$ cat config.mk
export PLATFORM = ihp-sg13g2
export DESIGN_NAME = crc_byte_engine
export DESIGN_NICKNAME = d
export VERILOG_FILES = /design/src/rtl/axis_crc_checker_pkg.sv /design/src/rtl/axis_crc_checker_byte_engine.sv
export SDC_FILE = /design/constraint.sdc
export NUM_CORES = 1
export LEC_CHECK = 0
export ABC_AREA = 1
export BUFFER_PORTS_ARGS = -buffer_cell sg13g2_buf_2
export CAP_MARGIN = 40
export CORE_ASPECT_RATIO = 1.4
export CORE_MARGIN = 22
export CORE_UTILIZATION = 35
export DETAILED_ROUTE_END_ITERATION = 12
export PLACE_DENSITY = 0.51
export SLEW_MARGIN = 20
export SYNTH_ARGS = -nofsm -noshare
export SYNTH_HDL_FRONTEND = slang
export SYNTH_SLANG_ARGS = --single-unit
$ cat constraint.sdc
create_clock -name vclk -period 6.1
set_input_delay 1.22 -clock vclk [all_inputs]
set_output_delay 1.22 -clock vclk [all_outputs]
set_load 0.01 [all_outputs]
$ cat src/rtl/axis_crc_checker_pkg.sv
// crc_pkg: shared constants, FSM state type and the single-byte CRC step
// used by the AXI-Stream CRC checker.
//   CRC32_*        default CRC-32 (Ethernet FCS) parameters
//   crc_state_e    frame tracking state
//   crc_byte_update one byte of CRC update for a CRC of up to 32 bits
package crc_pkg;

    localparam logic [31:0] CRC32_POLY    = 32'h04C11DB7;
    localparam logic [31:0] CRC32_INIT    = 32'hFFFFFFFF;
    localparam logic [31:0] CRC32_RESIDUE = 32'hDEBB20E3;

    typedef enum logic [0:0] {
        IDLE = 1'b0,
        BODY = 1'b1
    } crc_state_e;

    // Advance a width-bit CRC register by one byte. The polynomial is given in
    // normal form; for reflect=1 it is mirrored and the register shifts right,
    // which matches LSB-first transmission (register held in reflected order).
    function automatic logic [31:0] crc_byte_update(
        input logic [31:0] crc,
        input logic [7:0]  data,
        input logic [31:0] poly,
        input logic        reflect,
        input int          width = 32
    );
        logic [31:0] c;
        logic [31:0] p;
        logic [31:0] t;
        logic [31:0] mask;
        mask = (width >= 32) ? 32'hFFFF_FFFF : ((32'd1 << width) - 32'd1);
        c = crc & mask;
        p = '0;
        if (reflect) begin
            // Mirror the low width bits of poly: poly bit 0 lands in bit width-1.
            for (int i = 0; i < 32; i++) begin
                if (i < width) begin
                    t = poly >> i;
                    p = {p[30:0], t[0]};
                end
            end
            c = c ^ {24'd0, data};
            for (int b = 0; b < 8; b++) begin
                c = c[0] ? ((c >> 1) ^ p) : (c >> 1);
            end
        end else begin
            c = c ^ ({24'd0, data} << (width - 8));
            for (int b = 0; b < 8; b++) begin
                t = c >> (width - 1);
                c = t[0] ? (((c << 1) ^ poly) & mask) : ((c << 1) & mask);
            end
        end
        return c & mask;
    endfunction

endpackage

$ cat src/rtl/axis_crc_checker_byte_engine.sv
// crc_byte_engine: combinational CRC update over one stream beat.
//   crc_in   register value before the beat
//   data     beat data, byte 0 in [7:0] and first on the wire
//   keep     byte enables; a cleared byte leaves the CRC untouched
//   crc_out  register value after all kept bytes, processed 0..N-1
module crc_byte_engine
    import crc_pkg::*;
#(
    parameter int          DATA_WIDTH = 32,
    parameter int          CRC_WIDTH  = 32,
    parameter logic [31:0] POLY       = CRC32_POLY,
    parameter bit          REFLECT    = 1'b1
) (
    input  logic [CRC_WIDTH-1:0]    crc_in,
    input  logic [DATA_WIDTH-1:0]   data,
    input  logic [DATA_WIDTH/8-1:0] keep,
    output logic [CRC_WIDTH-1:0]    crc_out
);
    localparam int NB = DATA_WIDTH / 8;

    logic [CRC_WIDTH-1:0] chain [NB+1];

    assign chain[0] = crc_in;

    for (genvar i = 0; i < NB; i++) begin : g_byte
        assign chain[i+1] = keep[i]
            ? CRC_WIDTH'(crc_byte_update(32'(chain[i]), data[8*i +: 8], POLY, REFLECT, CRC_WIDTH))
            : chain[i];
    end

    assign crc_out = chain[NB];
endmodule

* Yosys cells after proc, flatten, opt, wreduce, memory -nomap -nowiden
Index checks and enable logic that the tools add are counted.
Storage, ports and cells: flip-flop bits (word level) 0, bits of input ports 68, word-level logic and storage cells 72
Cells by class: mux-type cells 36, bitwise gates (word level) 36
Operator list (number):
- $mux 32 | 36
- $not 13->14 | 32
- $xor 32x8->32 | 4

* Longest topological paths before layout
Gate-level depths: netlist (run 1).
depth in word-level cells 72, gate-level depth with buffers 35, mapped depth without buffers 34

* Worst setup path after synthesis (run 1)
Ideal clock, no wire load.
path kind input port to output port, start in crc_in[1], end out crc_out[18], arrival time 4219 ps, slack 661 ps, stages on the path 20, cell sequence xnor2_1 -> xnor2_1 -> xnor2_1 -> nand2_2 -> nand2_2 -> xnor2_1 -> xnor2_1 -> xnor2_1 -> nand2_2 -> nand2_2 -> xor2_1 -> xor2_1 -> xnor2_1 -> nand2_1 -> nand3_1 -> xnor2_1 -> xnor2_1 -> xnor2_1 -> xnor2_1 -> a21oi_2
On the way: word-level cells in the longest chain between the ends 51, elaborated cells between the ends (all ways) 68, those cells by class mux: 36; bitwise: 32
RTL lines:
- start: declaration | RTL line axis_crc_checker_byte_engine.sv:14 | input logic [CRC_WIDTH-1:0] crc_in,
- $xor 32x8->32 | RTL line axis_crc_checker_pkg.sv:42 | c = c ^ {24'd0, data};
- $mux 32 (2 in series) | RTL line axis_crc_checker_pkg.sv:44 | c = c[0] ? ((c >> 1) ^ p) : (c >> 1);
- $not 13->14 (no source line) or $mux 32 (tied branches)
- $mux 32 or $not 13->14 (tied branches) (3 in series)
- $mux 32 | RTL line axis_crc_checker_pkg.sv:44
- $not 13->14 (no source line) or $mux 32 (tied branches)
- $mux 32 or $not 13->14 (tied branches) (2 in series)
- $mux 32 * | RTL line axis_crc_checker_byte_engine.sv:27 | ? CRC_WIDTH'(crc_byte_update(32'(chain[i]), data[8*i +: 8], POLY, REFLECT, CRC_WIDTH))
- [29 not listed]
- $mux 32 (2 in series) | RTL line axis_crc_checker_pkg.sv:44
- $not 13->14 (no source line) or $mux 32 (tied branches)
- $mux 32 | RTL line axis_crc_checker_pkg.sv:44
- $not 13->14 (no source line) or $mux 32 (tied branches)
- $mux 32 | RTL line axis_crc_checker_pkg.sv:44
- $not 13->14 (no source line)
- $mux 32 (2 in series) | RTL line axis_crc_checker_pkg.sv:44
- $mux 32 * | RTL line axis_crc_checker_byte_engine.sv:27
- end: declaration | RTL line axis_crc_checker_byte_engine.sv:17 | output logic [CRC_WIDTH-1:0] crc_out
Mark *: on every way between the ends. The rest lies on a longest branch, timed or not.

* Worst setup path after layout (run 1)
start in crc_in[4], end out crc_out[25]
On the way: word-level cells in the longest chain between the ends 49, elaborated cells between the ends (all ways) 63, those cells by class mux: 36; bitwise: 27
RTL lines (RTL line):
- $xor 32x8->32 | axis_crc_checker_pkg.sv:42
- $mux 32 (5 in series) | axis_crc_checker_pkg.sv:44
- $not 13->14 (no source line)
- $mux 32 | axis_crc_checker_pkg.sv:44
- $mux 32 or $not 13->14 (tied branches) (2 in series)
- $mux 32 * | axis_crc_checker_byte_engine.sv:27
- $xor 32x8->32 or $mux 32 (tied branches) | axis_crc_checker_pkg.sv:42, axis_crc_checker_byte_engine.sv:27
- $mux 32 or $xor 32x8->32 (tied branches) | axis_crc_checker_pkg.sv:44, axis_crc_checker_pkg.sv:42
- [26 not listed]
- $mux 32 | axis_crc_checker_pkg.sv:44
- $not 13->14 (no source line) or $mux 32 (tied branches)
- $mux 32 (2 in series) | axis_crc_checker_pkg.sv:44
- $not 13->14 (no source line) or $mux 32 (tied branches)
- $mux 32 | axis_crc_checker_pkg.sv:44
- $not 13->14 (no source line)
- $mux 32 (2 in series) | axis_crc_checker_pkg.sv:44
- $mux 32 * | axis_crc_checker_byte_engine.sv:27
Marks and branches as above.

==> impl_metrics.yaml, run 1 <==
floorplan:
  die_area_sq_um: 39900
  die_h_microns: 228
  coreArea_sq_um: 23800
  initial_core_util: 0.355
  rows: 48
  io_pins: 100
  taps: 0
  die-width_microns: 175
final_layout:
  nFlopsAndLatches: 0
  clockBufferCount: 0
  layout.nets: 1053
  drive_gt1_frac: 0.136
  final_cells: 983
  postLayoutCoreUtil: 0.408
  seq_area_sq_um: 0
  synthToLayoutAreaGrowth_pct: 15.0
  n_antenna_cell: 0
route:
  drt_first_pass_iters: 4
  route.metal3.wl_microns: 10200
  first_iter_violations: 248
  antenna_left: 0
  drc: 0
  wl_microns: 24800
  metal2Wirelength_microns: 13400
  wl_per_cell_microns: 25.3
  vias: 5590
  vias_per_cell: 5.69
  wl_metal4_microns: 1220
global_route:
  overflow: 0
  track_usage: 0.0804
  grt_antenna_before_repair: 0
  grt_pass1_vias: 5392
  grt_max_degree: 9
  grt_pass1_wl_microns: 36100
timing:
  worst_slew_pin_slew_ns: 0.348
  slew_viol_final: 0
  fin_setup_tns_ns: 0
  setup_ws_ns: 0.360
  setup_violations: 0
  fin_hold_ws_ns: 2.71
  final.min_clock_period_ns: 5.74
  slew-limit-headroom: 0.861
  finalHoldViolCount: 0
  rsz0062_at_grt: "no"
  clock.fmax_mhz: 174
  drv_fanout: 0
  finalCritPeriodShare: 0.941
power:
  switching_share: 0.556
  p_comb_w: 0.00211
  pwr-share-seq: 0
  p_comb_frac: 1.000
  switchingPower_w: 0.00117
  powerDensity_nw_per_um2: 217
  p_leak_nw: 890
  power_leader: "combinational logic"
  p_int_w: 0.000936
  p_seq_w: 0
  ir_drop_mv: 9.87
worst_setup_path:
  worst_setup_path_start_kind: "primary input"
  crit_cells: 29
  worstPathArrival_ns: 4.52
  crit_type: "primary input to output pin"
  setup.worst_path.end: "crc_out[25]"
  cp-end-kind: "output pin"
  cp_max_fo: 5
  cp_num_buf_inv: 7
  cp_top_family: "simple AND/OR/NAND/NOR gates"
  max_stage_delay_ns: 0.21
  cp.required_ns: 4.88
  crit_start: "crc_in[4]"
  crit_slowest_cell: "xnor2_1"
synthesis:
  yosysMostFrequentCell: "xnor2_1"
  netlist_instances: 821
  avgSynthCellArea_sq_um: 10.3
  yosys-top-cells-count: "xnor2_1, nand2_1, nand3_1"
  ys.warnings.count: 0
  synth_area_sq_um: 8440
  yosysTopAreaCell: "xnor2_1"
  yosysSeqAreaShare: 0
  synthTopCellsByArea: "xnor2_1, nand2_1, nand3_1, xor2_1, o21ai_1"
  syn_nets: 889
  netlist.area_leader.share: 0.351
  synth.distinct_cells: 26
placed_design:
  gp_congestion: 0.547
  io_buffers: 100
  place_ws_ns: -0.0385
  dp.cells: 966
  dp.final_hpwl_microns: 22600
run_status:
  outcome: "complete, no violations"
hold_path:
  min_path_type: "primary input to output pin"
cts:
  hold_buffers: 0
run:
  max-cap-violations: 0
==> metal layers <==
metal   GRT usage  vias to the layer above  share of wire
Metal1          -                     2935              -
Metal2      0.214                     2528           0.54
Metal3      0.116                      127           0.41
Metal4    0.00379                        0          0.049
Metal5          0                        -              0
==> power by group through the flow <==
stage	registers [W]	logic, W	clock network [W]
after floorplan	0	0.00148	0
after global placement	0	0.00208	0
after detailed placement	0	0.00208	0
after CTS	0	0.00210	0
after global routing	0	0.00231	0
==> placed cells by master, fill, tap and decap left out, types with 4 or more instances in the layout <==
cell type	n
a21o_1	10
nand2_1	176
and2_1	8
nand2b_1	27
nor2_1	46
o21ai_1	51
nand3_1	84
inv_1	52
xnor2_1	204
nand2_2	21
buf_1	90
buf_2	106
xor2_1	43
nor2b_1	7
a221oi_1	4
mux2_1	7
a21oi_1	38
==> repair_timing <==
action,4_1_cts,5_1_grt
pin swaps,2,8
setup buffers,3,14
setup endpoints to repair,6,24
cloned,0,0
resized for setup,0,8
==> area by class of cell <==
cell class,count,area (sq um)
fill,1724,14100
multi-input combinational,731,7750
timing repair buffer,198,1640
inverter,54,308
==> tightest hold or removal path: stages <==
cell and delay, ns:
buf_2 0.10, a21oi_1 0.08, buf_2 0.08
==> per-stage QoR <==
step | total power [W] | instance area (sq um)
2_1_floorplan | 0.00148 | 8440
3_3_place_gp | 0.00208 | 9540
3_5_place_dp | 0.00208 | 9540
4_1_cts | 0.00210 | 9570
5_1_grt | 0.00231 | 9700
6_report | 0.00211 | 9700
==> how the worst min path moves through the flow <==
stage / cells past startpoint / endpoint / slack (ns) / start
floorplan: 3 / crc_out[31] / 2.64 / keep[3]
global placement: 3 / crc_out[6] / 2.71 / keep[3]
detailed placement: 3 / crc_out[6] / 2.71 / keep[3]
CTS: 3 / crc_out[6] / 2.71 / keep[3]
global route: 3 / crc_out[6] / 2.74 / keep[3]
finish: 3 / crc_out[6] / 2.71 / keep[3]
==> cell families (layout without fill, tap and decap cells) <==
| kind of cell | count (synthesis) | in the layout | share of synthesized area |
|---|---|---|---|
| AOI/OAI and AO/OA | 106 | 106 | 0.122 |
| xor gates and xnor gates | 247 | 247 | 0.425 |
| and+or+nand+nor | 371 | 371 | 0.353 |
| buffers and inverters | 90 | 252 | 0.0847 |
| muxes | 7 | 7 | 0.0151 |
Note: power is estimated with default switching activity, not from simulation.
==> run 2, diff against run 1 <==
--- a/config.mk
+++ b/config.mk
@@ -6,7 +6,7 @@
 export NUM_CORES = 1
 export LEC_CHECK = 0
 export ABC_AREA = 1
-export BUFFER_PORTS_ARGS = -buffer_cell sg13g2_buf_2
+export BUFFER_PORTS_ARGS = -buffer_cell sg13g2_buf_4
 export CAP_MARGIN = 40
 export CORE_ASPECT_RATIO = 1.4
 export CORE_MARGIN = 22
==> run 2 against run 1 <==
Effect of this change: combinational power rose by 8%; utilization grew 2.8 points; worst setup slack worse by 0.028 ns; critical endpoint is now crc_out[24]; via count is 4.8% higher; largest power group unchanged.
==> impl_metrics.yaml, run 2 (synthesis gave the netlist of run 1 again) <==
power:
  powerDensity_nw_per_um2: 219
  power.total_w: 0.00227
  pwr-share-seq: 0
  p_seq_w: 0
  ir_drop_mv: 7.18
  p_int_w: 0.00106
  power_leader: "combinational logic"
  switching_share: 0.532
  switchingPower_w: 0.00121
  p_comb_frac: 1.000
  p_comb_w: 0.00227
  p_leak_nw: 876
worst_setup_path:
  cp.required_ns: 4.88
  worstPathArrival_ns: 4.55
  cp_max_fo: 7
  worst_setup_path_start_kind: "primary input"
  max_stage_delay_ns: 0.20
  crit_type: "primary input to output pin"
  crit_start: "crc_in[2]"
  cp-end-kind: "output pin"
  crit_slowest_cell: "buf_2"
final_layout:
  synthToLayoutAreaGrowth_pct: 22.9
  layout.nets: 1065
  nFlopsAndLatches: 0
  n_antenna_cell: 0
  layout_common_cells: "xnor2_1, nand2_1, buf_4"
  final_cells: 995
  final_common_cell: "xnor2_1"
  drive_gt1_frac: 0.144
  postLayoutCoreUtil: 0.436
  seq_area_sq_um: 0
  clockBufferCount: 0
timing:
  slew-limit-headroom: 0.876
  slew_viol_final: 0
  drv_fanout: 0
  finalCritPeriodShare: 0.946
  finalHoldViolCount: 0
  setup_ws_ns: 0.332
  setup_violations: 0
  worst_slew_pin_slew_ns: 0.310
  fin_setup_tns_ns: 0
  final.min_clock_period_ns: 5.77
  clock.fmax_mhz: 173
route:
  drc: 0
  drt_first_pass_iters: 4
  vias_per_cell: 5.89
  vias: 5858
  wl_per_cell_microns: 25.8
  first_iter_violations: 315
  antenna_left: 0
  wl_microns: 25700
floorplan:
  die_h_microns: 228
  taps: 0
  io_pins: 100
  coreArea_sq_um: 23800
  initial_core_util: 0.355
  rows: 48
  die_area_sq_um: 39900
  die-width_microns: 175
global_route:
  grt_pass1_vias: 5530
  overflow: 0
  track_usage: 0.0835
  grt_antenna_before_repair: 0
  grt_pass1_wl_microns: 37800
  grt_max_degree: 9
hold_path:
  hold_path.startpoint: "keep[3]"
  hold_path_depth: 3
  min_path_type: "primary input to output pin"
  min_to: "crc_out[29]"
placed_design:
  dp.cells: 971
  dp.final_hpwl_microns: 23200
  io_buffers: 100
  gp_congestion: 0.546
  place_ws_ns: 0.00359
run_status:
  outcome: "complete, no violations"
run:
  max-cap-violations: 0
## run 2: area by class of cell
class | count | area (sq um)
fillers | 1626 | 13400
inverters | 54 | 308
multi-input cells | 731 | 7760
repair buffers | 210 | 2300
## run 2: how the worst max path moves through the flow
stage / end / slack, ns / depth (start not counted)
CTS: crc_out[18] / 0.0006 / 31
floorplan: crc_out[18] / 0.66 / 20
finish: crc_out[24] / 0.33 / 29
global route: crc_out[22] / -0.04 / 33
global placement: crc_out[18] / 0.04 / 31
detailed placement: crc_out[5] / 0.004 / 33
## run 2: per-stage QoR
step | instance area [sq um] | hold WS (ns)
floorplan | 8440 | 2.64
global placement | 10100 | 2.69
detailed placement | 10100 | 2.68
CTS | 10100 | 2.69
global route | 10400 | 2.71
finish | 10400 | 2.69
## run 2: critical path: cells and delay by family
kind,cells,cell delay (ns)
and+or+nand+nor,11,0.97
AOI/OAI and AO/OA,1,0.13
xor gates and xnor gates,9,1.26
buffers and inverters,8,0.95
## run 2: power by group through the flow
| stage | sequential [W] | combinational [W] | clock (W) |
|---|---|---|---|
| 4_1_cts | 0 | 0.00225 | 0 |
| 3_3_place_gp | 0 | 0.00223 | 0 |
| 3_5_place_dp | 0 | 0.00224 | 0 |
| 5_1_grt | 0 | 0.00249 | 0 |
| 2_1_floorplan | 0 | 0.00148 | 0 |
## run 2: what timing repair did
item	4_1_cts	5_1_grt
resized for setup	0	14
endpoints found under the hold margin	0	0
setup buffers	1	23
hold buffers	0	0
endpoints found under the setup margin	1	27
pin swaps	1	14
## run 2: layer usage
metal	global-route usage	routed length (microns)	vias to the layer above
Metal5	0	0	-
Metal4	0.00149	2080	0
Metal3	0.116	10200	219
Metal2	0.231	13400	2681
Metal1	-	-	2958
==> run 3, diff against run 2 <==
--- a/config.mk
+++ b/config.mk
@@ -9,10 +9,8 @@
 export BUFFER_PORTS_ARGS = -buffer_cell sg13g2_buf_4
 export CAP_MARGIN = 40
 export CORE_ASPECT_RATIO = 1.4
-export CORE_MARGIN = 22
 export CORE_UTILIZATION = 35
 export DETAILED_ROUTE_END_ITERATION = 12
-export PLACE_DENSITY = 0.51
 export SLEW_MARGIN = 20
 export SYNTH_ARGS = -nofsm -noshare
 export SYNTH_HDL_FRONTEND = slang
==> run 3 against run 2 <==
Effect of this change: non-clock buffer count decreased by 13; fmax is 0.15% higher; critical path type unchanged; sequential share of layout area unchanged; utilization is 0.37 points lower; largest power group unchanged; highest routed layer unchanged; combinational power fell by 4%; hold slack worse by 0.024 ns.
==> impl_metrics.yaml, run 3 (synthesis gave the netlist of run 1 again) <==
power:
  power_leader: "combinational logic"
  ir_drop_mv: 5.84
  switchingPower_w: 0.00114
  switching_share: 0.521
  powerDensity_nw_per_um2: 214
  p_comb_frac: 1.000
  p_int_w: 0.00105
  pwr-share-seq: 0
  p_leak_nw: 876
  p_comb_w: 0.00219
  power.total_w: 0.00219
  p_seq_w: 0
placed_design:
  dp.final_hpwl_microns: 20400
  gp_congestion: 0.531
  dp.cells: 962
  placed_area_sq_um: 10000
  io_buffers: 100
final_layout:
  fillCellCount: 1629
  layout.nets: 1052
  nFlopsAndLatches: 0
  n_antenna_cell: 0
  drive_gt1_frac: 0.137
  final_cells: 982
  synthToLayoutAreaGrowth_pct: 21.4
  layout_common_cells: "xnor2_1, nand2_1, buf_4"
  postLayoutCoreUtil: 0.432
  final_common_cell: "xnor2_1"
  clockBufferCount: 0
  design_area_sq_um: 10200
  seq_area_sq_um: 0
timing:
  slew-limit-headroom: 0.853
  worst_slew_pin_slew_ns: 0.369
  drv_fanout: 0
  slew_viol_final: 0
  final.min_clock_period_ns: 5.76
  rsz0062_at_grt: "no"
  fin_setup_tns_ns: 0
  clock.fmax_mhz: 174
  finalCritPeriodShare: 0.944
  setup_violations: 0
  finalHoldViolCount: 0
worst_setup_path:
  cp-end-kind: "output pin"
  crit_slowest_cell: "nand3_1"
  path_common_cell: "nand2_1"
  cp.required_ns: 4.88
  worstPathArrival_ns: 4.54
  crit_type: "primary input to output pin"
  cp_max_fo: 5
  max_stage_delay_ns: 0.25
  worst_setup_path_start_kind: "primary input"
route:
  route.metal3.wl_microns: 9570
  first_iter_violations: 319
  vias: 5542
  wl_microns: 22700
  drt_first_pass_iters: 5
  wl_metal4_microns: 1240
  antenna_left: 0
  wl_per_cell_microns: 23.1
  metal2Wirelength_microns: 11900
  drc: 0
  vias_per_cell: 5.64
global_route:
  grt_pass1_vias: 5596
  grt_antenna_before_repair: 0
  grt_max_degree: 9
  overflow: 0
  grt_pass1_wl_microns: 35100
  track_usage: 0.0826
hold_path:
  min_path_type: "primary input to output pin"
  hold_path_depth: 3
floorplan:
  die-width_microns: 166
  initial_core_util: 0.356
  taps: 0
  io_pins: 100
  die_area_sq_um: 36400
  rows: 48
  coreArea_sq_um: 23700
  die_h_microns: 219
run:
  max-cap-violations: 0
cts:
  hold_buffers: 0
run_status:
  outcome: "complete, no violations"
run 3: changes by cell type in the layout (fill, tap and decap cells not counted):
cell,before,now
buf_1,96,85
buf_2,12,11
buf_4,101,100
nand2_1,173,179
nand2_2,24,18
run 3: worst paths after layout:
check / start / endpoint / slack (ns)
min: keep[3] / crc_out[19] / 2.67
max: crc_in[5] / crc_out[23] / 0.34
run 3: power groups by stage:
stage / registers [W] / logic, W / clock network [W]
floorplan: 0 / 0.00148 / 0
global placement: 0 / 0.00215 / 0
detailed placement: 0 / 0.00216 / 0
CTS: 0 / 0.00217 / 0
global route: 0 / 0.00241 / 0
run 3: final cells by class:
class,instances,area [sq um],area share
Inverter,54,308,0.0301
Timing Repair Buffer,197,2190,0.214
Multi-Input combinational cell,731,7740,0.756
run 3: per-layer routing:
layer,track usage,share of wire,up-vias
Metal1,-,-,2929
Metal2,0.212,0.52,2463
Metal3,0.125,0.42,150
Metal4,0.00439,0.055,0
Metal5,0,0,-
run 3: stage by stage:
step | setup slack (ns) | hold WS, ns
after floorplan | 0.661 | 2.64
after global placement | 0.0813 | 2.67
after detailed placement | 0.0771 | 2.67
after CTS | 0.0774 | 2.67
after global routing | 0.00475 | 2.69
final | 0.341 | 2.67
run 3: timing repair:
action | 4_1_cts | 5_1_grt
resized for setup | 0 | 6
setup buffers | 0 | 20
endpoints found under the setup margin | 0 | 23
run 3: worst max-delay path, delay by kind of cell:
kind                      cells  cell delay, ns
and+or+nand+nor              30            2.93
xor gates and xnor gates      1            0.23
buffers and inverters         2            0.17
